===== src/rtl/calc_session_ctrl.sv =====
// Session sequencer for the calculator CPU: snapshots N_OPS signed operands, streams them
// into the CPU one per cycle, runs the CPU until done or timeout, and latches the result.
module calc_session_ctrl #(
  parameter int DATA_W      = 30,
  parameter int N_OPS       = 2,
  parameter int TIMEOUT_CYC = 1000000,
  localparam int CNT_W      = $clog2(TIMEOUT_CYC) + 1,
  localparam int IW         = $clog2(N_OPS) + 1
) (
  input  logic                      clock,
  input  logic                      rst,
  input  logic                      go,
  input  logic                      clear,
  input  logic [N_OPS-1:0]          op_sign,
  input  logic [N_OPS*DATA_W-1:0]   op_mag,
  output logic                      cpu_rst,
  output logic                      cpu_wr_en,
  output logic [IW-1:0]             cpu_wr_idx,
  output logic                      cpu_wr_sign,
  output logic [DATA_W-1:0]         cpu_wr_data,
  input  logic                      cpu_done,
  input  logic                      cpu_res_sign,
  input  logic [DATA_W-1:0]         cpu_res_data,
  output logic                      busy,
  output logic                      res_valid,
  output logic                      res_sign,
  output logic [DATA_W-1:0]         res_data,
  output logic [CNT_W-1:0]          run_cycles,
  output logic                      err_timeout
);

  typedef enum logic [2:0] {S_IDLE, S_LOAD, S_RUN, S_DONE, S_ERR} state_t;

  state_t                    state_q, state_d;
  logic                      go_q;
  logic                      go_rise;
  logic [IW-1:0]             idx_q;
  logic [CNT_W-1:0]          cnt_q;
  logic [N_OPS-1:0]          snap_sign;
  logic [N_OPS*DATA_W-1:0]   snap_mag;
  logic                      cur_sign;
  logic [DATA_W-1:0]         cur_mag;
  logic                      start, load_last, done_hit, tmo_hit;
  logic                      in_load, in_run;

  assign go_rise = go & ~go_q;
  assign in_load = (state_q == S_LOAD);
  assign in_run  = (state_q == S_RUN);

  // Priority: clear > cpu_done > timeout > go_rise
  always_comb begin
    state_d   = state_q;
    start     = 1'b0;
    load_last = 1'b0;
    done_hit  = 1'b0;
    tmo_hit   = 1'b0;
    if (clear) begin
      state_d = S_IDLE;
    end else begin
      case (state_q)
        S_IDLE, S_DONE, S_ERR: begin
          if (go_rise) begin
            start   = 1'b1;
            state_d = S_LOAD;
          end
        end
        S_LOAD: begin
          if (idx_q == IW'(N_OPS - 1)) begin
            load_last = 1'b1;
            state_d   = S_RUN;
          end
        end
        S_RUN: begin
          if (cpu_done) begin
            done_hit = 1'b1;
            state_d  = S_DONE;
          end else if (cnt_q == CNT_W'(TIMEOUT_CYC - 1)) begin
            tmo_hit = 1'b1;
            state_d = S_ERR;
          end
        end
        default: state_d = S_IDLE;
      endcase
    end
  end

  always_comb begin
    cur_sign = 1'b0;
    cur_mag  = '0;
    for (int unsigned i = 0; i < N_OPS; i++) begin
      if (idx_q == IW'(i)) begin
        cur_sign = snap_sign[i];
        cur_mag  = snap_mag[i*DATA_W +: DATA_W];
      end
    end
  end

  always_ff @(posedge clock or negedge rst) begin
    if (!rst) state_q <= S_IDLE;
    else      state_q <= state_d;
  end

  // Strobes are registered from the current state, so they trail the state by one edge;
  // clear overrides that lag so the CPU is held in reset on the same edge the FSM aborts.
  always_ff @(posedge clock or negedge rst) begin
    if (!rst) begin
      go_q        <= 1'b0;
      idx_q       <= '0;
      cnt_q       <= '0;
      snap_sign   <= '0;
      snap_mag    <= '0;
      cpu_rst     <= 1'b1;
      cpu_wr_en   <= 1'b0;
      cpu_wr_idx  <= '0;
      cpu_wr_sign <= 1'b0;
      cpu_wr_data <= '0;
      busy        <= 1'b0;
      res_valid   <= 1'b0;
      res_sign    <= 1'b0;
      res_data    <= '0;
      run_cycles  <= '0;
      err_timeout <= 1'b0;
    end else begin
      go_q        <= go;
      cpu_rst     <= clear | ~in_run;
      busy        <= ~clear & (in_load | in_run);
      cpu_wr_en   <= ~clear & in_load;
      cpu_wr_idx  <= (~clear & in_load) ? idx_q : '0;
      cpu_wr_sign <= ~clear & in_load & cur_sign;
      cpu_wr_data <= (~clear & in_load) ? cur_mag : '0;

      if (start) begin
        snap_sign   <= op_sign;
        snap_mag    <= op_mag;
        idx_q       <= '0;
        res_valid   <= 1'b0;
        err_timeout <= 1'b0;
        run_cycles  <= '0;
      end

      if (in_load && !clear) begin
        idx_q <= idx_q + 1'b1;
        if (load_last) cnt_q <= '0;
      end

      if (in_run && !clear) cnt_q <= cnt_q + 1'b1;

      if (done_hit) begin
        res_valid  <= 1'b1;
        res_sign   <= cpu_res_sign & (cpu_res_data != '0);
        res_data   <= cpu_res_data;
        run_cycles <= cnt_q;
      end

      if (tmo_hit) begin
        err_timeout <= 1'b1;
        run_cycles  <= cnt_q;
      end

      if (clear && (in_load || in_run)) begin
        res_valid   <= 1'b0;
        err_timeout <= 1'b0;
      end
    end
  end

endmodule

===== config.mk =====
export PLATFORM = ihp-sg13g2
export DESIGN_NAME = calc_session_ctrl
export DESIGN_NICKNAME = d
export VERILOG_FILES = /design/src/rtl/calc_session_ctrl.sv
export SDC_FILE = /design/constraint.sdc
export NUM_CORES = 1
export LEC_CHECK = 0
export BUFFER_PORTS_ARGS = -buffer_cell sg13g2_buf_2
export CAP_MARGIN = 20
export CORE_AREA = 20 20 221 224
export CTS_CLUSTER_SIZE = 4
export DETAILED_ROUTE_END_ITERATION = 6
export DIE_AREA = 0 0 241 244
export GPL_ROUTABILITY_DRIVEN = 1
export HOLD_SLACK_MARGIN = 0.03
export PLACE_DENSITY = 0.63
export SETUP_SLACK_MARGIN = 0.5
export SKIP_CTS_REPAIR_TIMING = 1
export SLEW_MARGIN = 10
export SYNTH_ARGS = -nofsm -noshare
export SYNTH_HDL_FRONTEND = slang
export SYNTH_SLANG_ARGS = --single-unit

===== constraint.sdc =====
create_clock -name clock -period 1.6 [get_ports clock]
set_input_delay 0.48 -clock clock [delete_from_list [all_inputs] [get_ports clock]]
set_output_delay 0.48 -clock clock [all_outputs]
set_load 0.02 [all_outputs]

# Word-level counts from Yosys, hierarchy flattened
# Index checks and enable logic that the tools add are counted.
# W data, S select, Z words.
[totals]
register_bits = 179
input_bits = 98
out_inout_bits = 90
elab_cells = 93
[op_classes]
n_addsub = 2
eq_ne = 9
n_mux = 38
n_bitwise = 10
reduce_logical = 17
[ops]
columns = ["op", "n"]
rows = [
  ["$mux W21", 6],
  ["$mux W30", 3],
  ["$reduce_bool A30 Y1", 1],
  ["$add A21 B1 Y21 const B", 1],
  ["$eq A21 B20 Y1 const B", 1],
  ["$mux W1", 20],
  ["$mux W3", 5],
  ["$pmux W3 S3", 1],
  ["$reduce_bool A3 Y1", 3],
  ["$eq A3 B2 Y1 const B", 2],
  ["$mux W2", 3],
  ["$reduce_bool A2 Y1", 3],
  ["$and A1 B1 Y1", 5],
  ["$ne A4 B3 Y1 const B", 1],
  ["$eq A3 B1 Y1 const B", 1],
  ["$eq A3 B3 Y1 const B", 1],
  ["$logic_and A1 B1 Y1", 3],
  ["$logic_not A3 Y1", 1],
  ["$ne A3 B2 Y1 const B", 1],
  ["$ne A3 B3 Y1 const B", 1],
  ["$not A1 Y1", 3],
  ["$reduce_and A3 Y1", 1],
  ["$reduce_or A3 Y1", 1],
  ["$add A2 B1 Y2 const B", 1],
  ["6 further kinds", 7],
]

# Logic depth before layout (Yosys ltp)
# Gate-level depths: netlist (run 1).
[depth]
depth_word = 8
ltp_mapped = 9
mapped_depth_nobuf = 6

# Least setup slack after synthesis (run 1)
# Ideal clock, no wire load.
[synth_path]
kind = "input port to flip-flop"
from = "input clear"
to = "register cnt_q[19]"
setup_ps = 122
arrival_ps = 1244
required_ps = 1478
path_slack_ps = 234
cell_stages = 8
path_buffers = 3
path_cell_list = "buf_4 -> nor2_2 -> and4_1 -> buf_8 -> nand3_1 -> buf_4 -> nor2_2 -> mux2_1"
[synth_between]
elab_chain_cells = 4
word_cells_on_any_way = 8
classes_between = "mux (2); reduce/logical (6)"
[synth_rtl]
columns = ["item", "line", "rtl"]
rows = [
  ["start, declared", "13", "input logic clear,"],
  ["$logic_not A1 Y1", "141, 146", ""],
  ["$logic_and A1 B1 Y1, on equally long branches", "141, 146", ""],
  ["$reduce_bool A2 Y1 (no line)", "n/a", ""],
  ["$reduce_and A2 Y1 (no line)", "n/a", ""],
  ["end signal, assigned", "146", "if (in_run && !clear) cnt_q <= cnt_q + 1'b1;"],
  ["end, declared", "38", "logic [CNT_W-1:0] cnt_q;"],
]
# Several ways; a longest one is shown, not always the timed one.
# A chain may end at the register's enable or synchronous reset.

# Worst setup path in the final report (run 1)
# Ends and elaborated chain as after synthesis.

==> results.md, run 1 <==
* Status: finished, violations left
* Failing checks: max-fanout violations
* HPWL Detailed at 21.7 mm
* Cells along the critical path: buf_2 -> nor2_2 -> buf_1 -> and4_2 -> nand3_1 -> buf_4 -> nor2_2 -> mux2_1
* Cell area after placement at 15800 sq um
* Area of the die at 58800 sq um
* Pre-antenna DRT Iters at 4
* Drt via density at 5.65
* Worst R2R Setup Slack at 0.43 ns
* CP arrival at 1.43 ns
* Prevailing post-synth register cell: dfrbpq_1
* Core Area at 40200 sq um
* CP startpoint kind: input pin
* VDD IR max at 16.3 mV
* Yosys cell types at 35
* Max-fanout violation count at 1
* Mapped Nets at 700
* Crit path top cell by count: nor2_2
* Worst-margin pin slew at 0.219 ns
* Slew headroom at 0.913
* GRT Overall Usage at 0.0624
* Die Y at 244 um
* Clock buffer count from CTS at 49
* Layout Utilization at 0.504
* Synth Warn # at 1
* Final TNS setup at 0 ns
* Share of layout cells above drive strength 1 at 0.453
* Wirelength per Cell at 29.9 um
* Worst setup EP type: flop
* Clock Pin Slew Worst Setup and Hold Paths at 0.03 ns
* Initial Utilization at 0.345
* Clk sink count at 179
* Hold Violations, Final at 0
* Worst hold path type: in2reg
* # fillers at 2154
* Vias in the first global route at 5728
* Setup-failing EPs final at 0
* CP max FO at 8
* Metal2 wire length at 16.0 mm
* I/O Pins at 188
* First-pass GRT wire length at 41.4 mm
* Worst r2r dst: run_cycles[4]$_DFFE_PN0P_
* Crit path from: clear
* Slowest CP cell: and4_2
* Fin area at 20200 sq um
* Post-Syn Instances at 602
* # Max-Cap Violations at 0
* Root Buffer: buf_8
* RSZ-0062 raised after global routing: true
* Initial DRC Count at 283
* Clk Latency, worst-skew pair at 0.38 ns
* Largest net degree at the start of global routing at 17
* Die Wd at 241 um
* Power Density at 872 nW/um^2
* Fin nets at 1093
* Final clock period utilization by the worst path at 0.734
* Synth-to-layout area growth at 46.0%
* Highest Clock Rate at 0.851 GHz
* Rows at 53
* Crit path required time at 1.85 ns
* Final WL at 30.1 mm
* Total power draw at 17.7 mW
* Ant. Diodes at 0
* CTS max path bufs at 3
* Detail Route Antenna Nets at 0
* Post-synthesis sequential area ratio at 0.632
* Remaining DRCs at 0
* Metal4 wire length at 422 um
* Critical R2R Launch: cnt_q[3]$_DFFE_PN0P_
* Routed wl Metal3 at 13.7 mm
* Post-synthesis cell area at 13900 sq um
* Overflow after GRT at 0
* Synth Register Bits at 179
* Initial antenna violation count at 0
* Routability cong. at 0.581
* Syn avg cell area at 23.0 sq um
* Clock tree from TritonCTS: done
* Crit path kind: in2reg
* CP max stage delay at 0.20 ns
* Final min period at 1.17 ns
* R2R cell count at 6
* H-tree depth at 5
* LEAKAGE at 1470 nW
* Worst Clk Skew at 0.0139 ns
* Vias at 5685
* Most frequent cells in the layout: buf_8 (152), buf_2 (126), buf_1 (126)
* Max Slew Vio Count at 0
* Worst setup endpoint: cnt_q[19]$_DFFE_PN0P_
* Port bufs at 187
* Tap cells at 0
* Most common cell after layout, fill and taps aside: buf_8
[sequential cells by signal, indices dropped and copies added (netlist names), 2 cells and up]
signal	count
cnt_q	21
cpu_wr_data	30
cpu_wr_idx	2
idx_q	2
res_data	30
run_cycles	21
snap_mag	60
snap_sign	2
state_q	3
[routing by layer]
metal   share of wire  vias to the layer above  track usage
Metal5              0                        -            0
Metal2           0.53                     2568        0.144
Metal1              -                     3039            -
Metal4          0.014                        0            0
Metal3           0.45                       78        0.109
[final cells by class]
cell class              instances  area (sq um)  area share
flip-flops and latches        179          8940       0.442
inverters                      40           227      0.0112
repair buffers                384          5240       0.259
multi-input cells             341          4250       0.210
clock buffers                  49          1500      0.0743
clock inverters                13          70.8     0.00350
[logic make-up (layout without fill, tap and decap cells)]
group,count (synthesis),in the layout,share of synthesized area
compound gates,105,105,0.0744
buf+inv,82,486,0.0717
mux,93,93,0.122
flops,179,179,0.632
simple gates,138,138,0.0946
xor+xnor,5,5,0.00523
[power breakdown]
part / total, mW / switching (mW) / internal (mW)
Sequential: 9.14 / 0.716 / 8.43
Clock: 4.43 / 1.44 / 2.99
Combinational: 4.08 / 1.49 / 2.59
Total: 17.7 / 3.65 / 14.0
[how the worst min path moves through the flow]
stage / from / end / slack [ns] / cells after the start
finish: go / go_q$_DFF_PN0_ / 0.22 / 1
global route: go / go_q$_DFF_PN0_ / 0.19 / 1
CTS: go / go_q$_DFF_PN0_ / 0.18 / 1
detailed placement: res_sign$_DFFE_PN0P_ / res_sign$_DFFE_PN0P_ / 0.29 / 2
global placement: res_sign$_DFFE_PN0P_ / res_sign$_DFFE_PN0P_ / 0.27 / 2
floorplan: cnt_q[20]$_DFFE_PN0P_ / run_cycles[20]$_DFFE_PN0P_ / 0.27 / 2
[cell usage after synthesis, types with 6 or more instances]
cell type	instances	area [sq um]
dfrbpq_1	179	8770
mux2_1	93	1690
o21ai_1	41	372
inv_1	38	207
a22oi_1	34	369
nor2_1	28	203
nand3_1	27	245
a21oi_1	25	227
buf_8	21	495
nand2_1	19	138
buf_4	10	145
nor4_1	10	109
nand2b_1	7	63.5
buf_2	6	54.4
[critical path: cells and delay by family]
kind,cells,cell delay (ns)
buf+inv,3,0.32
mux,1,0.16
simple gates,4,0.47
[per-stage QoR]
stage          hold slack, ns  setup WS [ns]  cells
2_1_floorplan           0.271          0.250    602
3_3_place_gp            0.273         0.0655    843
3_5_place_dp            0.285         0.0444    843
4_1_cts                 0.181          0.210    905
5_1_grt                 0.189          0.339   1006
6_report                0.224          0.425   1006
Note: power is estimated with default switching activity, not from simulation.
==> inputs of run 2 (changes only) <==
- clock period: 1.6 -> 1.2 ns (I/O delays scaled with it)
==> run 2 against run 1 <==
Compared with the run above: the run still ends with max-fanout violations unresolved; highest routed layer unchanged; clock power rose by 33%; utilization rose by 1.5 points; worst setup slack got worse by 0.38 ns; critical endpoint is now run_cycles[7]$_DFFE_PN0P_; combinational power rose by 38%; critical path depth fell by 1; die area did not move; sequential power rose by 32%.
==> results.md, run 2 (same netlist as run 1, synthesis figures left out) <==
* Status: finished, violations left
* Failing checks: max-fanout violations
* VDD IR max at 14.4 mV (-11%)
* I/O Pins at 188 (unchanged)
* Layout Utilization at 0.518 (+0.0149)
* Die Y at 244 um (unchanged)
* Cell area after placement at 16600 sq um (+5.1%)
* Max reg flops at 60 (unchanged)
* Crit path kind: reg2reg
* Core Area at 40200 sq um (unchanged)
* Biggest regs: snap_mag (60), cpu_wr_data (30), res_data (30)
* Die Wd at 241 um (unchanged)
* Clock tree from TritonCTS: done
* Detail Route Antenna Nets at 0 (unchanged)
* Worst Clk Skew at 0.00602 ns (-0.00784 ns)
* Clock buffer count from CTS at 49 (unchanged)
* Initial Utilization at 0.345 (unchanged)
* Drt via density at 5.49 (-2.9%)
* Power Density at 1130 nW/um^2 (+30%)
* CP max stage delay at 0.22 ns (+0.02 ns)
* Pre-antenna DRT Iters at 4 (unchanged)
* Max-fanout violation count at 1 (unchanged)
* Share of layout cells above drive strength 1 at 0.459 (+0.00546)
* Setup-failing EPs final at 0 (unchanged)
* Wirelength per Cell at 29.6 um (-0.92%)
* Cells along the critical path: and4_2 -> nand2_2 -> buf_1 -> nor4_2 -> and2_2 -> buf_8 -> o21ai_1
* Synth-to-layout area growth at 50.3%
* CTS max path bufs at 3 (unchanged)
* CP startpoint kind: flop
* Fin nets at 1105 (+1.1%)
* H-tree depth at 5 (unchanged)
* Most frequent cells in the layout: buf_8 (164), buf_2 (128), buf_1 (116)
* Initial DRC Count at 160 (-43%)
* Worst hold slack at 0.166 ns (-0.0577 ns)
* CP max FO at 5 (-3)
* Hold Violations, Final at 0 (unchanged)
* Ant. Diodes at 0 (unchanged)
* Vias at 5588 (-1.7%)
* Most common cell after layout, fill and taps aside: buf_8
* Worst-margin pin slew at 0.246 ns (+0.0270 ns)
* Final clock period utilization by the worst path at 0.961
* Rows at 53 (unchanged)
* Highest Clock Rate at 0.867 GHz
* Crit path required time at 1.45 ns (-0.40 ns)
* First-pass GRT wire length at 43.0 mm (+3.7%)
* Total power draw at 23.6 mW (+34%)
* HPWL Detailed at 22.4 mm (+3.3%)
* CP arrival at 1.40 ns (-0.03 ns)
* Largest Register: snap_mag
* GRT Overall Usage at 0.0640 (+0.00161)
* Routability cong. at 0.595 (+2.4%)
* Port bufs at 187 (unchanged)
* Fin area at 20800 sq um (+2.9%)
* Overflow after GRT at 0 (unchanged)
* # fillers at 2103 (-2.4%)
* Clk Latency, worst-skew pair at 0.37 ns (about the same)
* Clock Pin Slew Worst Setup and Hold Paths at 0.03 ns (about the same)
* Final min period at 1.15 ns
* Vias in the first global route at 6108 (+6.6%)
* Slowest CP cell: and4_2
* Slew headroom at 0.902 (-0.0108)
* Worst hold path type: in2reg
* LEAKAGE at 1440 nW (-1.6%)
* Largest net degree at the start of global routing at 17 (unchanged)
* Clk sink count at 179 (unchanged)
* Max Slew Vio Count at 0 (unchanged)
* Final WL at 30.2 mm (+0.26%)
* Worst setup EP type: flop
* RSZ-0062 raised after global routing: true
* # Max-Cap Violations at 0 (unchanged)
* Area of the die at 58800 sq um (unchanged)
* Tap cells at 0 (unchanged)
* Initial antenna violation count at 0 (unchanged)
* Remaining DRCs at 0 (unchanged)
* Root Buffer: buf_8
==> run 2: changes by cell type in the layout (fill, tap and decap cells not counted), sizes merged <==
cell  change
buf      +12
==> run 2: per-stage QoR <==
step           setup WS [ns]  cells  TNS [ns]
2_1_floorplan        -0.0295    602    -0.397
3_3_place_gp          -0.159    897    -13.39
3_5_place_dp          -0.177    897    -15.55
4_1_cts              -0.0383    959     -1.11
5_1_grt              -0.0213   1018   -0.0519
6_report              0.0463   1018         0
==> run 2: area by class of cell <==
cell class | count | area, sq um | share of cell area
inverters | 40 | 227 | 0.0109
flip-flops and latches | 179 | 8910 | 0.428
clock inverters | 13 | 70.8 | 0.00340
repair buffers | 396 | 5830 | 0.280
clock buffers | 49 | 1500 | 0.0722
multi-input cells | 341 | 4290 | 0.206
==> run 2: power breakdown <==
| part | switching [mW] | total [mW] | internal, mW |
|---|---|---|---|
| sequential | 0.875 | 12.1 | 11.2 |
| clock | 1.91 | 5.90 | 3.99 |
| combinational | 2.05 | 5.65 | 3.59 |
| total | 4.84 | 23.6 | 18.8 |
==> run 2: worst max-delay path, delay by kind of cell, from the launching register on <==
family / cells / cell delay [ns]
AOI/OAI and AO/OA: 1 / 0.06
DFF: 1 / 0.18
buffers and inverters: 2 / 0.18
and+or+nand+nor: 4 / 0.60
==> run 2: path summary, 6_finish.rpt <==
path	from	endpoint	slack, ns	cells past startpoint
min in group asynchronous	rst	res_data[7]$_DFFE_PN0P_	0.29	2
hold reg to reg	snap_mag[21]$_DFFE_PN0P_	cpu_wr_data[21]$_DFF_PN0_	0.31	2
setup reg to reg	cnt_q[0]$_DFFE_PN0P_	run_cycles[7]$_DFFE_PN0P_	0.05	7
setup / recovery	cnt_q[0]$_DFFE_PN0P_	run_cycles[7]$_DFFE_PN0P_	0.05	7
hold / removal	go	go_q$_DFF_PN0_	0.17	2
max in group asynchronous	rst	cpu_wr_data[27]$_DFF_PN0_	0.58	4
==> run 2: per-layer routing <==
metal | up-vias | GRT usage | wire length, um
Metal1 | 3073 | - | -
Metal2 | 2478 | 0.144 | 15400
Metal3 | 37 | 0.115 | 14500
Metal4 | 0 | 0.000301 | 285
Metal5 | - | 0 | 0
